$ cat config.mk
export PLATFORM = ihp-sg13g2
export DESIGN_NAME = scene_sequencer
export DESIGN_NICKNAME = d
export VERILOG_FILES = /design/src/rtl/scene_sequencer.sv
export SDC_FILE = /design/constraint.sdc
export NUM_CORES = 1
export LEC_CHECK = 0
export BUFFER_PORTS_ARGS = -buffer_cell sg13g2_buf_1
export CAP_MARGIN = 20
export CORE_UTILIZATION = 26
export DETAILED_ROUTE_END_ITERATION = 16
export PLACE_DENSITY_LB_ADDON = 0.25
export SYNTH_ARGS = -nofsm -noshare
export SYNTH_HDL_FRONTEND = slang
export SYNTH_SLANG_ARGS = --single-unit
$ cat constraint.sdc
create_clock -name CLK100MHZ -period 1.45 [get_ports CLK100MHZ]
set_input_delay 0.0725 -clock CLK100MHZ [delete_from_list [all_inputs] [get_ports CLK100MHZ]]
set_output_delay 0.0725 -clock CLK100MHZ [all_outputs]
set_load 0.03 [all_outputs]
$ cat src/rtl/scene_sequencer.sv
// Frame-rate title/gameplay sequencer: countdown, logo scroll-out, head slide-in,
// then lane selection from buttons and coin scrolling, all stepped once per vsync.
module scene_sequencer #(
    parameter int COUNTDOWN_FRAMES = 5,
    parameter int LOGO_STEP        = 30,
    parameter int LOGO_LIMIT       = -600,
    parameter int HEAD_START       = -170,
    parameter int HEAD_STEP        = 17,
    parameter int LANE_OFFSET      = 100,
    parameter int COIN_WRAP        = 80
) (
    input  logic               CPU_RESETN,
    input  logic               CLK100MHZ,
    input  logic               vsync,
    input  logic               btn_left,
    input  logic               btn_right,
    output logic               frame_tick,
    output logic [1:0]         state,
    output logic               playing,
    output logic signed [11:0] logo_voffset,
    output logic signed [11:0] head_hoffset,
    output logic signed [11:0] head_voffset,
    output logic signed [11:0] coin_pos
);

    typedef enum logic [1:0] {
        ST_COUNT = 2'd0,
        ST_LOGO  = 2'd1,
        ST_HEAD  = 2'd2,
        ST_RUN   = 2'd3
    } state_t;

    typedef enum logic [1:0] {
        LANE_LEFT   = 2'd0,
        LANE_CENTER = 2'd1,
        LANE_RIGHT  = 2'd2
    } lane_t;

    localparam logic [7:0]         COUNT_INIT   = 8'(COUNTDOWN_FRAMES);
    localparam logic signed [12:0] LOGO_STEP_W  = 13'(LOGO_STEP);
    localparam logic signed [12:0] LOGO_LIMIT_W = 13'(LOGO_LIMIT);
    localparam logic signed [11:0] HEAD_START_W = 12'(HEAD_START);
    localparam logic signed [12:0] HEAD_STEP_W  = 13'(HEAD_STEP);
    localparam logic signed [11:0] LANE_OFF_W   = 12'(LANE_OFFSET);
    localparam logic [11:0]        COIN_WRAP_W  = 12'(COIN_WRAP);

    function automatic logic signed [11:0] lane_offset(input lane_t lane);
        case (lane)
            LANE_LEFT:  lane_offset = -LANE_OFF_W;
            LANE_RIGHT: lane_offset = LANE_OFF_W;
            default:    lane_offset = 12'sd0;
        endcase
    endfunction

    state_t             state_q, state_d;
    lane_t              lane_q, lane_d;
    logic               vsync_q, vsync_d;
    logic               frame_tick_q, frame_tick_d;
    logic               bl_meta_q, bl_meta_d, bl_sync_q, bl_sync_d, bl_prev_q, bl_prev_d;
    logic               br_meta_q, br_meta_d, br_sync_q, br_sync_d, br_prev_q, br_prev_d;
    logic               pend_l_q, pend_l_d, pend_r_q, pend_r_d;
    logic               playing_q, playing_d;
    logic [7:0]         count_q, count_d;
    logic signed [11:0] logo_q, logo_d;
    logic signed [11:0] head_v_q, head_v_d;
    logic signed [11:0] head_h_q, head_h_d;
    logic [11:0]        coin_q, coin_d;
    logic               edge_l_s, edge_r_s;
    logic signed [12:0] logo_diff_s, head_sum_s;
    logic [11:0]        coin_inc_s;

    // Next-state computation: every offset and state change is gated by the registered frame tick.
    always_comb begin
        state_d      = state_q;
        lane_d       = lane_q;
        count_d      = count_q;
        logo_d       = logo_q;
        head_v_d     = head_v_q;
        coin_d       = (state_q == ST_RUN) ? coin_q : 12'd0;
        vsync_d      = vsync;
        frame_tick_d = vsync & ~vsync_q;
        bl_meta_d    = btn_left;
        bl_sync_d    = bl_meta_q;
        bl_prev_d    = bl_sync_q;
        br_meta_d    = btn_right;
        br_sync_d    = br_meta_q;
        br_prev_d    = br_sync_q;
        edge_l_s     = bl_sync_q & ~bl_prev_q;
        edge_r_s     = br_sync_q & ~br_prev_q;
        logo_diff_s  = {logo_q[11], logo_q} - LOGO_STEP_W;
        head_sum_s   = {head_v_q[11], head_v_q} + HEAD_STEP_W;
        coin_inc_s   = coin_q + 12'd1;

        // An edge arriving on the tick cycle survives the clear and lands on the next frame.
        if (state_q == ST_RUN) begin
            if (frame_tick_q) begin
                pend_l_d = edge_l_s;
                pend_r_d = edge_r_s;
            end else begin
                pend_l_d = pend_l_q | edge_l_s;
                pend_r_d = pend_r_q | edge_r_s;
            end
        end else begin
            pend_l_d = 1'b0;
            pend_r_d = 1'b0;
        end

        if (frame_tick_q) begin
            case (state_q)
                ST_COUNT: begin
                    if (count_q != 8'd0) begin
                        count_d = count_q - 8'd1;
                    end else begin
                        state_d = ST_LOGO;
                    end
                end
                ST_LOGO: begin
                    if (logo_diff_s <= LOGO_LIMIT_W) begin
                        logo_d  = LOGO_LIMIT_W[11:0];
                        state_d = ST_HEAD;
                    end else begin
                        logo_d = logo_diff_s[11:0];
                    end
                end
                ST_HEAD: begin
                    if (head_sum_s >= 13'sd0) begin
                        head_v_d = 12'sd0;
                        state_d  = ST_RUN;
                    end else begin
                        head_v_d = head_sum_s[11:0];
                    end
                end
                ST_RUN: begin
                    coin_d = (coin_inc_s == COIN_WRAP_W) ? 12'd0 : coin_inc_s;
                    if (pend_l_q && !pend_r_q) begin
                        case (lane_q)
                            LANE_RIGHT: lane_d = LANE_CENTER;
                            default:    lane_d = LANE_LEFT;
                        endcase
                    end else if (pend_r_q && !pend_l_q) begin
                        case (lane_q)
                            LANE_LEFT: lane_d = LANE_CENTER;
                            default:   lane_d = LANE_RIGHT;
                        endcase
                    end else begin
                        lane_d = lane_q;
                    end
                end
                default: begin
                    state_d = ST_COUNT;
                end
            endcase
        end else begin
            state_d = state_q;
        end

        head_h_d  = lane_offset(lane_d);
        playing_d = (state_d == ST_RUN);
    end

    // State and output registers with synchronous active-low reset.
    always_ff @(posedge CLK100MHZ) begin
        if (!CPU_RESETN) begin
            state_q      <= ST_COUNT;
            lane_q       <= LANE_CENTER;
            count_q      <= COUNT_INIT;
            logo_q       <= 12'sd0;
            head_v_q     <= HEAD_START_W;
            head_h_q     <= 12'sd0;
            coin_q       <= 12'd0;
            vsync_q      <= 1'b1;
            frame_tick_q <= 1'b0;
            bl_meta_q    <= 1'b0;
            bl_sync_q    <= 1'b0;
            bl_prev_q    <= 1'b0;
            br_meta_q    <= 1'b0;
            br_sync_q    <= 1'b0;
            br_prev_q    <= 1'b0;
            pend_l_q     <= 1'b0;
            pend_r_q     <= 1'b0;
            playing_q    <= 1'b0;
        end else begin
            state_q      <= state_d;
            lane_q       <= lane_d;
            count_q      <= count_d;
            logo_q       <= logo_d;
            head_v_q     <= head_v_d;
            head_h_q     <= head_h_d;
            coin_q       <= coin_d;
            vsync_q      <= vsync_d;
            frame_tick_q <= frame_tick_d;
            bl_meta_q    <= bl_meta_d;
            bl_sync_q    <= bl_sync_d;
            bl_prev_q    <= bl_prev_d;
            br_meta_q    <= br_meta_d;
            br_sync_q    <= br_sync_d;
            br_prev_q    <= br_prev_d;
            pend_l_q     <= pend_l_d;
            pend_r_q     <= pend_r_d;
            playing_q    <= playing_d;
        end
    end

    assign frame_tick   = frame_tick_q;
    assign state        = state_q;
    assign playing      = playing_q;
    assign logo_voffset = logo_q;
    assign head_hoffset = head_h_q;
    assign head_voffset = head_v_q;
    assign coin_pos     = coin_q;

endmodule

==> flow_metrics.tcl, run 1 <==
set metrics [dict create \
    cts_setup_buffers 0 \
    violations "max-fanout violations" \
    switchingPower_uw 672 \
    synth_area_leader_cell "dfrbpq_1" \
    rr_startpoint "logo_voffset[1]" \
    cts_tree "done" \
    num_rows 38 \
    maxSlewHeadroom_pct 87.8 \
    worstPathRequired_ns 1.60 \
    rsz0062_at_grt "false" \
    root_buffer "buf_8" \
    metal2_length_um 5820 \
    reg2reg_to "logo_voffset[10]" \
    areaGrowthSynthToFinish_pct 29.0 \
    clockBufferDepth 2 \
    p_int_mw 3.91 \
    htree_num_levels 4 \
    dp_hpwl_um 7970 \
    chipHeight_um 183 \
    viasPerCell 5.26 \
    final_nets 493 \
    ios 57 \
    p_per_area_nw_per_um2 628 \
    clock_latency_ns 0.29 \
    postRouteAntennaNets 0 \
    grt_overflow 0 \
    fanout_violations 1 \
    period_minus_slack_ns 1.23 \
    crit_end "logo_voffset[10]" \
    layout-drive-gt1-share_pct 4.50 \
    ff2ff_path_depth 5 \
    drv_cap 0 \
    metal4_length_um 28 \
    wl_metal3_um 4560 \
    initial_core_util_pct 26.8 \
    p_sw_share_pct 14.7 \
    drc_errors 0 \
    postCtsHoldBufs 3 \
    core-area_um2 21100 \
    syn_area_um2 5660 \
    finalHoldViolCount 0 \
    firstDrtPassIters 4 \
    diodes 0 \
    numCtsBuffers 17 \
    tns_ns 0 \
    routed_wl_um 10400 \
    post-route-util_pct 34.6 \
    synth_top_area_share_pct 52.8 \
    drt_iter0_drc 141 \
    track_usage_pct 4.49 \
    r2r_slack_ns 0.22 \
    via_count 2572 \
    start_kind "flip-flop" \
    nWellTaps 0 \
    vdd_drop_max_uv 4220 \
    synth-main-ff-cell "dfrbpq_1" \
    cp-startpoint "logo_voffset[1]" \
    skew_ns 0.00754 \
    cts.sinks 61 \
    endpoint_kind "flip-flop" \
    final_cell_mix "buf_1, dfrbpq_1, tiehi" \
    setup_viol 0 \
    tightest_slew_ns 0.306 \
    io_buffers 53 \
    final_common_cell "buf_1" \
    ys_seq_area_share_pct 52.8 \
    post_synth_main_area_contributors "dfrbpq_1, nor2_1, o21ai_1" \
    ys_ff_latch 61 \
    ys_types 34 \
    min_path_type "in -> reg" \
    power_frac_comb_pct 1.3 \
    netlist_instances 350 \
    critPathMaxFanout 7 \
    min_from "CPU_RESETN" \
    routabilityCongestion 0.486 \
    die_x_um 183 \
    fmax_mhz 810 \
    syn_area_per_cell_um2 16.2 \
    power.share.clock_pct 49.7 \
    clk_pin_slew_ns 0.03 \
    grt_first_pass_wirelength_um 17100 \
    yosys_warnings 1 \
    dieArea_um2 33300 \
    pwr-share-seq_pct 49.0 \
    worstSetupPathType "reg -> reg" \
    crit_arrival_ns 1.39 \
    grt_max_degree 17 \
    min_period_over_period_pct 85.1 \
    first_global_vias 2689 \
    routedWlPerCell_um 21.3 \
    ctsResizeCount 0 \
    antenna_found_initial 0 \
    final_max_slew_viol_count 0 \
    outcome "finished with violations" \
    p_leak_nw 896 \
]
## logic make-up (layout without fill, tap and decap cells)
family                 after synthesis  count (layout)  synth area share (%)
AND/OR/NAND/NOR                    164             164                  25.9
other                                2              64                 0.257
XOR/XNOR                            12              12                  3.08
buffers and inverters               40             117                  4.91
multiplexers                         2               2                 0.641
flip-flops                          61              61                  52.8
AO/OA/AOI/OAI                       69              69                  12.3
## registers in the layout, summed over array words and instances (netlist names), 2 cells and up
| name | cells |
|---|---|
| logo_voffset | 11 |
| coin_pos | 12 |
| lane_q | 2 |
| head_voffset | 12 |
| head_hoffset | 3 |
| state | 2 |
| count_q | 8 |
## layout make-up
type | count | area, um2
fill | 1383 | 13800
inverter | 17 | 92.5
multi-input combinational | 247 | 2380
timing repair buffer | 80 | 608
tie | 64 | 464
sequential | 61 | 2990
clock inverter | 3 | 16.3
clock buffer | 17 | 749
## critical path: stages, from the launching register on
cell	delay, ns
dfrbpq_1	0.22
and4_1	0.15
nor4_1	0.26
nor2b_1	0.18
mux2_1	0.18
a221oi_1	0.11
## Yosys cell counts, types with 2 or more instances
| cell type | count |
|---|---|
| a21o_1 | 3 |
| a21oi_1 | 24 |
| a221oi_1 | 8 |
| a22oi_1 | 7 |
| and2_1 | 14 |
| and4_1 | 2 |
| buf_1 | 21 |
| dfrbpq_1 | 61 |
| inv_1 | 17 |
| mux2_1 | 2 |
| nand2_1 | 21 |
| nand2b_1 | 14 |
| nand3_1 | 19 |
| nand4_1 | 12 |
| nor2_1 | 45 |
| nor2b_1 | 9 |
| nor3_1 | 5 |
| nor4_1 | 6 |
| o21ai_1 | 26 |
| or2_1 | 6 |
| or3_1 | 4 |
| or4_1 | 2 |
| xnor2_1 | 2 |
| xor2_1 | 10 |
## power by group through the flow
| stage | clock [mW] | sequential (mW) | combinational [mW] |
|---|---|---|---|
| 3_5_place_dp | 0 | 2.27 | 0.0517 |
| 3_3_place_gp | 0 | 2.27 | 0.0518 |
| 6_report | 2.28 | 2.25 | 0.0583 |
| 2_1_floorplan | 0 | 2.26 | 0.0414 |
| 5_1_grt | 2.42 | 2.25 | 0.0678 |
| 4_1_cts | 2.34 | 2.25 | 0.0572 |
## how the worst min path moves through the flow
stage / endpoint / slack [ns] / cells after the start
finish: pend_r_q / 0.11 / 3
global route: pend_r_q / 0.13 / 3
CTS: pend_r_q / 0.10 / 3
detailed placement: frame_tick / 0.23 / 1
global placement: frame_tick / 0.22 / 1
floorplan: bl_meta_q / 0.16 / 1
## stage by stage
stage                     setup WS (ns)  std cells  instance area (um2)  power, mW  hold WS (ns)
final                             0.215        489                 7300       4.58         0.113
after global routing             0.0613        489                 7300       4.74         0.129
after CTS                         0.189        489                 7300       4.64         0.103
after detailed placement          0.195        466                 6480       2.32         0.226
after global placement            0.178        466                 6480       2.32         0.220
after floorplan                   0.213        412                 6110       2.31         0.164
## per-layer routing
layer | vias up | track usage, % | share of wire (%)
Metal4 | 0 | 0 | 0.27
Metal5 | - | 0 | 0
Metal3 | 17 | 7.16 | 44
Metal1 | 1464 | - | -
Metal2 | 1091 | 11.2 | 56
(Power assumes the default switching activity.)
==> inputs of run 2 (changes only) <==
CORE_ASPECT_RATIO = 2   (was not set)
CTS_BUF_LIST = sg13g2_buf_4 sg13g2_buf_8 sg13g2_buf_16   (was not set)
==> run 2 against run 1 <==
  * The flow still finishes with violations (max-fanout violations)
  * Critical path depth is the same
  * Die area grew 1.9%
  * Register-to-register slack got worse by 0.04 ns
  * Clock skew is 0.0020 ns higher
  * Combinational power increased by 1%
  * Global-route usage rose by 0.27 points
  * Sequential power is essentially flat
  * First-iteration DRC count increased by 24%
  * Wire length rose by 5.5%
  * Clock power about the same
  * Sequential cell count stayed put
  * Core utilization down 0.28 points
  * Critical path type unchanged
  * Largest cell class unchanged
  * Highest routed layer unchanged
==> flow_metrics.tcl, run 2 (synthesis results as in run 1) <==
set metrics [dict create \
    min_period_over_period_pct 88.0 \
    ctsResizeCount 0 \
    rr_startpoint "logo_voffset[4]" \
    numCtsBuffers 17 \
    grt_first_pass_wirelength_um 17400 \
    wl_metal3_um 4410 \
    maxSlewHeadroom_pct 87.1 \
    final_cell_mix "buf_1, dfrbpq_1, tiehi" \
    worstSetupPathType "reg -> reg" \
    layout-drive-gt1-share_pct 4.55 \
    p_sw_share_pct 14.5 \
    setup_viol 0 \
    final_common_cell "buf_1" \
    grt_overflow 0 \
    ios 57 \
    firstDrtPassIters 4 \
    p_leak_nw 900 \
    critPathMaxFanout 6 \
    crit_arrival_ns 1.42 \
    r2r_slack_ns 0.17 \
    clockBufferDepth 2 \
    viasPerCell 5.58 \
    endpoint_kind "flip-flop" \
    n_fill_cell 1396 \
    finalHoldViolCount 0 \
    first_global_vias 2620 \
    min_from "CPU_RESETN" \
    chipHeight_um 244 \
    violations "max-fanout violations" \
    tns_ns 0 \
    cts.sinks 61 \
    postRouteAntennaNets 0 \
    fin_area_um2 7260 \
    cp-startpoint "logo_voffset[4]" \
    areaGrowthSynthToFinish_pct 28.3 \
    rsz0062_at_grt "false" \
    diodes 0 \
    grt_max_degree 17 \
    outcome "finished with violations" \
    pwr-share-seq_pct 49.1 \
    dp_hpwl_um 8540 \
    metal2_length_um 6230 \
    tightest_slew_ns 0.322 \
    fanout_violations 1 \
    root_buffer "buf_8" \
    drc_errors 0 \
    crit_slowest_cell "a221oi_1" \
    num_rows 54 \
    track_usage_pct 4.75 \
    placed_cell_area_um2 6440 \
    metal4_length_um 339 \
    htree_num_levels 4 \
    crit_chain "or3_1 > a221oi_1 > buf_1 > o21ai_1 > a221oi_1" \
    layout.cells.non_filler 484 \
    nWellTaps 0 \
    routabilityCongestion 0.491 \
    routed_wl_um 11000 \
    period_minus_slack_ns 1.28 \
    final_max_slew_viol_count 0 \
    core-area_um2 21200 \
    drv_cap 0 \
    start_kind "flip-flop" \
    cts_tree "done" \
    via_count 2699 \
    max_stage_delay_ns 0.30 \
    fmax_mhz 784 \
    cts_setup_buffers 0 \
    worstPathRequired_ns 1.59 \
    antenna_found_initial 0 \
    final_nets 488 \
    power.share.clock_pct 49.6 \
    switchingPower_uw 661 \
    drt_iter0_drc 175 \
    cp_common_cell "a221oi_1" \
    vdd_drop_max_uv 14000 \
    postCtsHoldBufs 3 \
    dp.cells 461 \
    p_per_area_nw_per_um2 630 \
    total_power_mw 4.57 \
    power_frac_comb_pct 1.3 \
    clock_latency_ns 0.30 \
    initial_core_util_pct 26.7 \
    skew_ns 0.00951 \
    clk_pin_slew_ns 0.03 \
    die_x_um 139 \
    p_int_mw 3.91 \
    min_path_type "in -> reg" \
    routedWlPerCell_um 22.7 \
    dieArea_um2 33900 \
    io_buffers 53 \
]
==> run 2: final timing paths <==
path / to / depth (start not counted)
max: logo_voffset[3] / 5
min: vsync_q / 3
max reg2reg: logo_voffset[3] / 5
min reg2reg: frame_tick / 1
==> run 2: power groups by stage <==
stage	Sequential [mW]	Combinational, mW	Clock (mW)
2_1_floorplan	2.26	0.0414	0
3_3_place_gp	2.27	0.0522	0
3_5_place_dp	2.27	0.0527	0
4_1_cts	2.25	0.0579	2.32
5_1_grt	2.25	0.0681	2.40
6_report	2.25	0.0590	2.27
==> run 2: layout make-up <==
cell class                 instances  area (um2)  share of cell area [%]
tie                               64         464                    6.40
inverter                          17        92.5                    1.27
timing repair buffer              75         572                    7.87
clock inverter                     3        16.3                   0.225
multi-input combinational        247        2380                    32.7
clock buffer                      17         749                    10.3
sequential                        61        2990                    41.2
==> run 2: layer usage <==
metal / part of all wire (%) / vias to the layer above / global-route usage (%)
Metal3: 40 / 52 / 6.48
Metal1: - / 1463 / -
Metal5: 0 / - / 0
Metal2: 57 / 1184 / 13.2
Metal4: 3.1 / 0 / 0.234
==> run 2: worst max-delay path, delay by kind of cell (launching register included) <==
kind,cells,cell delay (ns)
DFF,1,0.21
buffers and inverters,1,0.22
AOI/OAI and AO/OA,3,0.54
and+or+nand+nor,1,0.16
==> run 2: per-stage QoR <==
| step | setup slack [ns] | utilization (%) | hold WS (ns) |
|---|---|---|---|
| floorplan | 0.213 | - | 0.164 |
| global placement | 0.219 | 30.5 | 0.222 |
| detailed placement | 0.171 | 30.5 | 0.226 |
| CTS | 0.153 | 34.3 | 0.121 |
| global route | 0.0590 | 34.3 | 0.139 |
| finish | 0.174 | 34.3 | 0.118 |
==> inputs of run 3 (changes only) <==
CORE_UTILIZATION = 45   (was 26)
SETUP_SLACK_MARGIN = 0.2   (was not set)
clock period = 1.6 ns   (was 1.45 ns; I/O delays follow)
==> run 3 against run 2 <==
  * The flow still finishes with violations (max-fanout violations)
  * Die area down 35%
  * Highest routed layer unchanged
  * Largest power group unchanged
  * Global-route usage grew 2.0 points
  * Non-clock buffer count up 3
  * Largest cell class unchanged
  * Sequential power decreased by 9.3%
  * Hold slack improved by 0.11 ns
==> flow_metrics.tcl, run 3 (synthesis results as in run 1) <==
set metrics [dict create \
    finalHoldViolCount 0 \
    track_usage_pct 6.78 \
    core-area_um2 12200 \
    grt_overflow 0 \
    ctsResizeCount 0 \
    reg2reg_to "head_hoffset[2]" \
    pwr-share-seq_pct 49.2 \
    p_leak_nw 345 \
    dp_slack_ns 0.344 \
    setup_slack_ns 0.334 \
    dieArea_um2 22100 \
    cts.sinks 61 \
    whs_path_depth 1 \
    min_to "frame_tick" \
    num_rows 41 \
    p_sw_share_pct 14.3 \
    dp_hpwl_um 7880 \
    period_minus_slack_ns 1.27 \
    worstSetupPathType "reg -> reg" \
    antenna_found_initial 0 \
    clock_latency_ns 0.29 \
    tightest_slew_ns 0.290 \
    start_kind "flip-flop" \
    htree_num_levels 4 \
    drv_cap 0 \
    fanout_violations 1 \
    fmax_mhz 790 \
    final_common_cell "buf_1" \
    p_per_area_nw_per_um2 568 \
    chipHeight_um 194 \
    nWellTaps 0 \
    routed_wl_um 10200 \
    metal4_length_um 232 \
    endpoint_kind "flip-flop" \
    ff2ff_path_depth 6 \
    worstPathRequired_ns 1.78 \
    whs_ns 0.225 \
    final_cell_mix "buf_1, dfrbpq_1, tiehi" \
    final_max_slew_viol_count 0 \
    min_path_type "reg -> reg" \
    dp.cells 463 \
    setup_viol 0 \
    firstDrtPassIters 4 \
    vdd_drop_max_uv 4720 \
    r2r_slack_ns 0.33 \
    critPathMaxFanout 7 \
    outcome "finished with violations" \
    routabilityCongestion 0.493 \
    drt_iter0_drc 97 \
    grt_max_degree 17 \
    min_from "vsync_q" \
    diodes 0 \
    via_count 2663 \
    numCtsBuffers 17 \
    final_nets 491 \
    ios 57 \
    p_int_mw 3.55 \
    clk_pin_slew_ns 0.03 \
    skew_ns 0.00745 \
    layout-drive-gt1-share_pct 4.52 \
    die_x_um 114 \
    layout.cells.non_filler 487 \
    areaGrowthSynthToFinish_pct 28.9 \
    power.share.clock_pct 49.5 \
    cts_tree "done" \
    wl_metal3_um 3860 \
    io_buffers 53 \
    root_buffer "buf_8" \
    routedWlPerCell_um 20.9 \
    metal2_length_um 6080 \
    violations "max-fanout violations" \
    maxSlewHeadroom_pct 88.5 \
    rsz0062_at_grt "false" \
    power_frac_comb_pct 1.3 \
    drc_errors 0 \
    grt_first_pass_wirelength_um 16400 \
    switchingPower_uw 593 \
    rr_startpoint "frame_tick" \
    post-route-util_pct 59.8 \
    viasPerCell 5.47 \
    postRouteAntennaNets 0 \
    initial_core_util_pct 46.4 \
    tns_ns 0 \
    crit_arrival_ns 1.44 \
    min_period_over_period_pct 79.1 \
    clockBufferDepth 2 \
    first_global_vias 2634 \
]
==> run 3: changes by cell type in the layout (fill, tap and decap cells not counted), sizes merged <==
| cell | previous run | this run |
|---|---|---|
| buf | 89 | 91 |
| dlygate4sd3 | 3 | 4 |
==> run 3: layout make-up <==
cell class | instances | area (um2)
clock buffer | 17 | 749
clock inverter | 3 | 16.3
fill | 664 | 4910
inverter | 17 | 92.5
multi-input combinational | 247 | 2380
sequential | 61 | 2990
tie | 64 | 464
timing repair buffer | 78 | 602
==> run 3: how the worst max path moves through the flow <==
stage                          startpoint          endpoint  slack (ns)  depth (start not counted)
after floorplan           logo_voffset[1]  logo_voffset[10]        0.36                          6
after global placement         frame_tick   head_hoffset[2]        0.39                          6
after detailed placement      coin_pos[0]      coin_pos[11]        0.34                          5
after CTS                     coin_pos[0]      coin_pos[11]        0.33                          5
after global routing          coin_pos[0]      coin_pos[11]        0.21                          5
final                          frame_tick   head_hoffset[2]        0.33                          6
==> run 3: through the flow <==
stage,cell area [um2],power (mW)
2_1_floorplan,6110,2.09
3_3_place_gp,6460,2.10
3_5_place_dp,6460,2.10
4_1_cts,7290,4.17
5_1_grt,7290,4.26
6_report,7290,4.14
==> run 3: critical path, cell delays in order (launching register included) <==
cell,delay [ns]
dfrbpq_1,0.25
buf_1,0.14
nand3_1,0.20
nor2_1,0.21
a221oi_1,0.12
a21o_1,0.14
and3_1,0.08
==> run 3: power groups by stage <==
stage                     Sequential, mW  Combinational, mW  Clock, mW
after floorplan                     2.05             0.0375          0
after global placement              2.05             0.0463          0
after detailed placement            2.05             0.0465          0
after CTS                           2.04             0.0524       2.08
after global routing                2.04             0.0631       2.16
final                               2.04             0.0545       2.05
==> run 3: repair_timing <==
item / CTS / global route
setup buffers: 0 / 0
endpoints found under the hold margin: 5 / 0
endpoints found under the setup margin: 0 / 1
hold buffers: 4 / 0
==> run 3: layer usage <==
metal	track usage, %	vias to the layer above	share of wire [%]
Metal5	0	-	0
Metal4	0.0632	0	2.3
Metal3	9.09	50	38
Metal2	19.0	1147	60
Metal1	-	1466	-
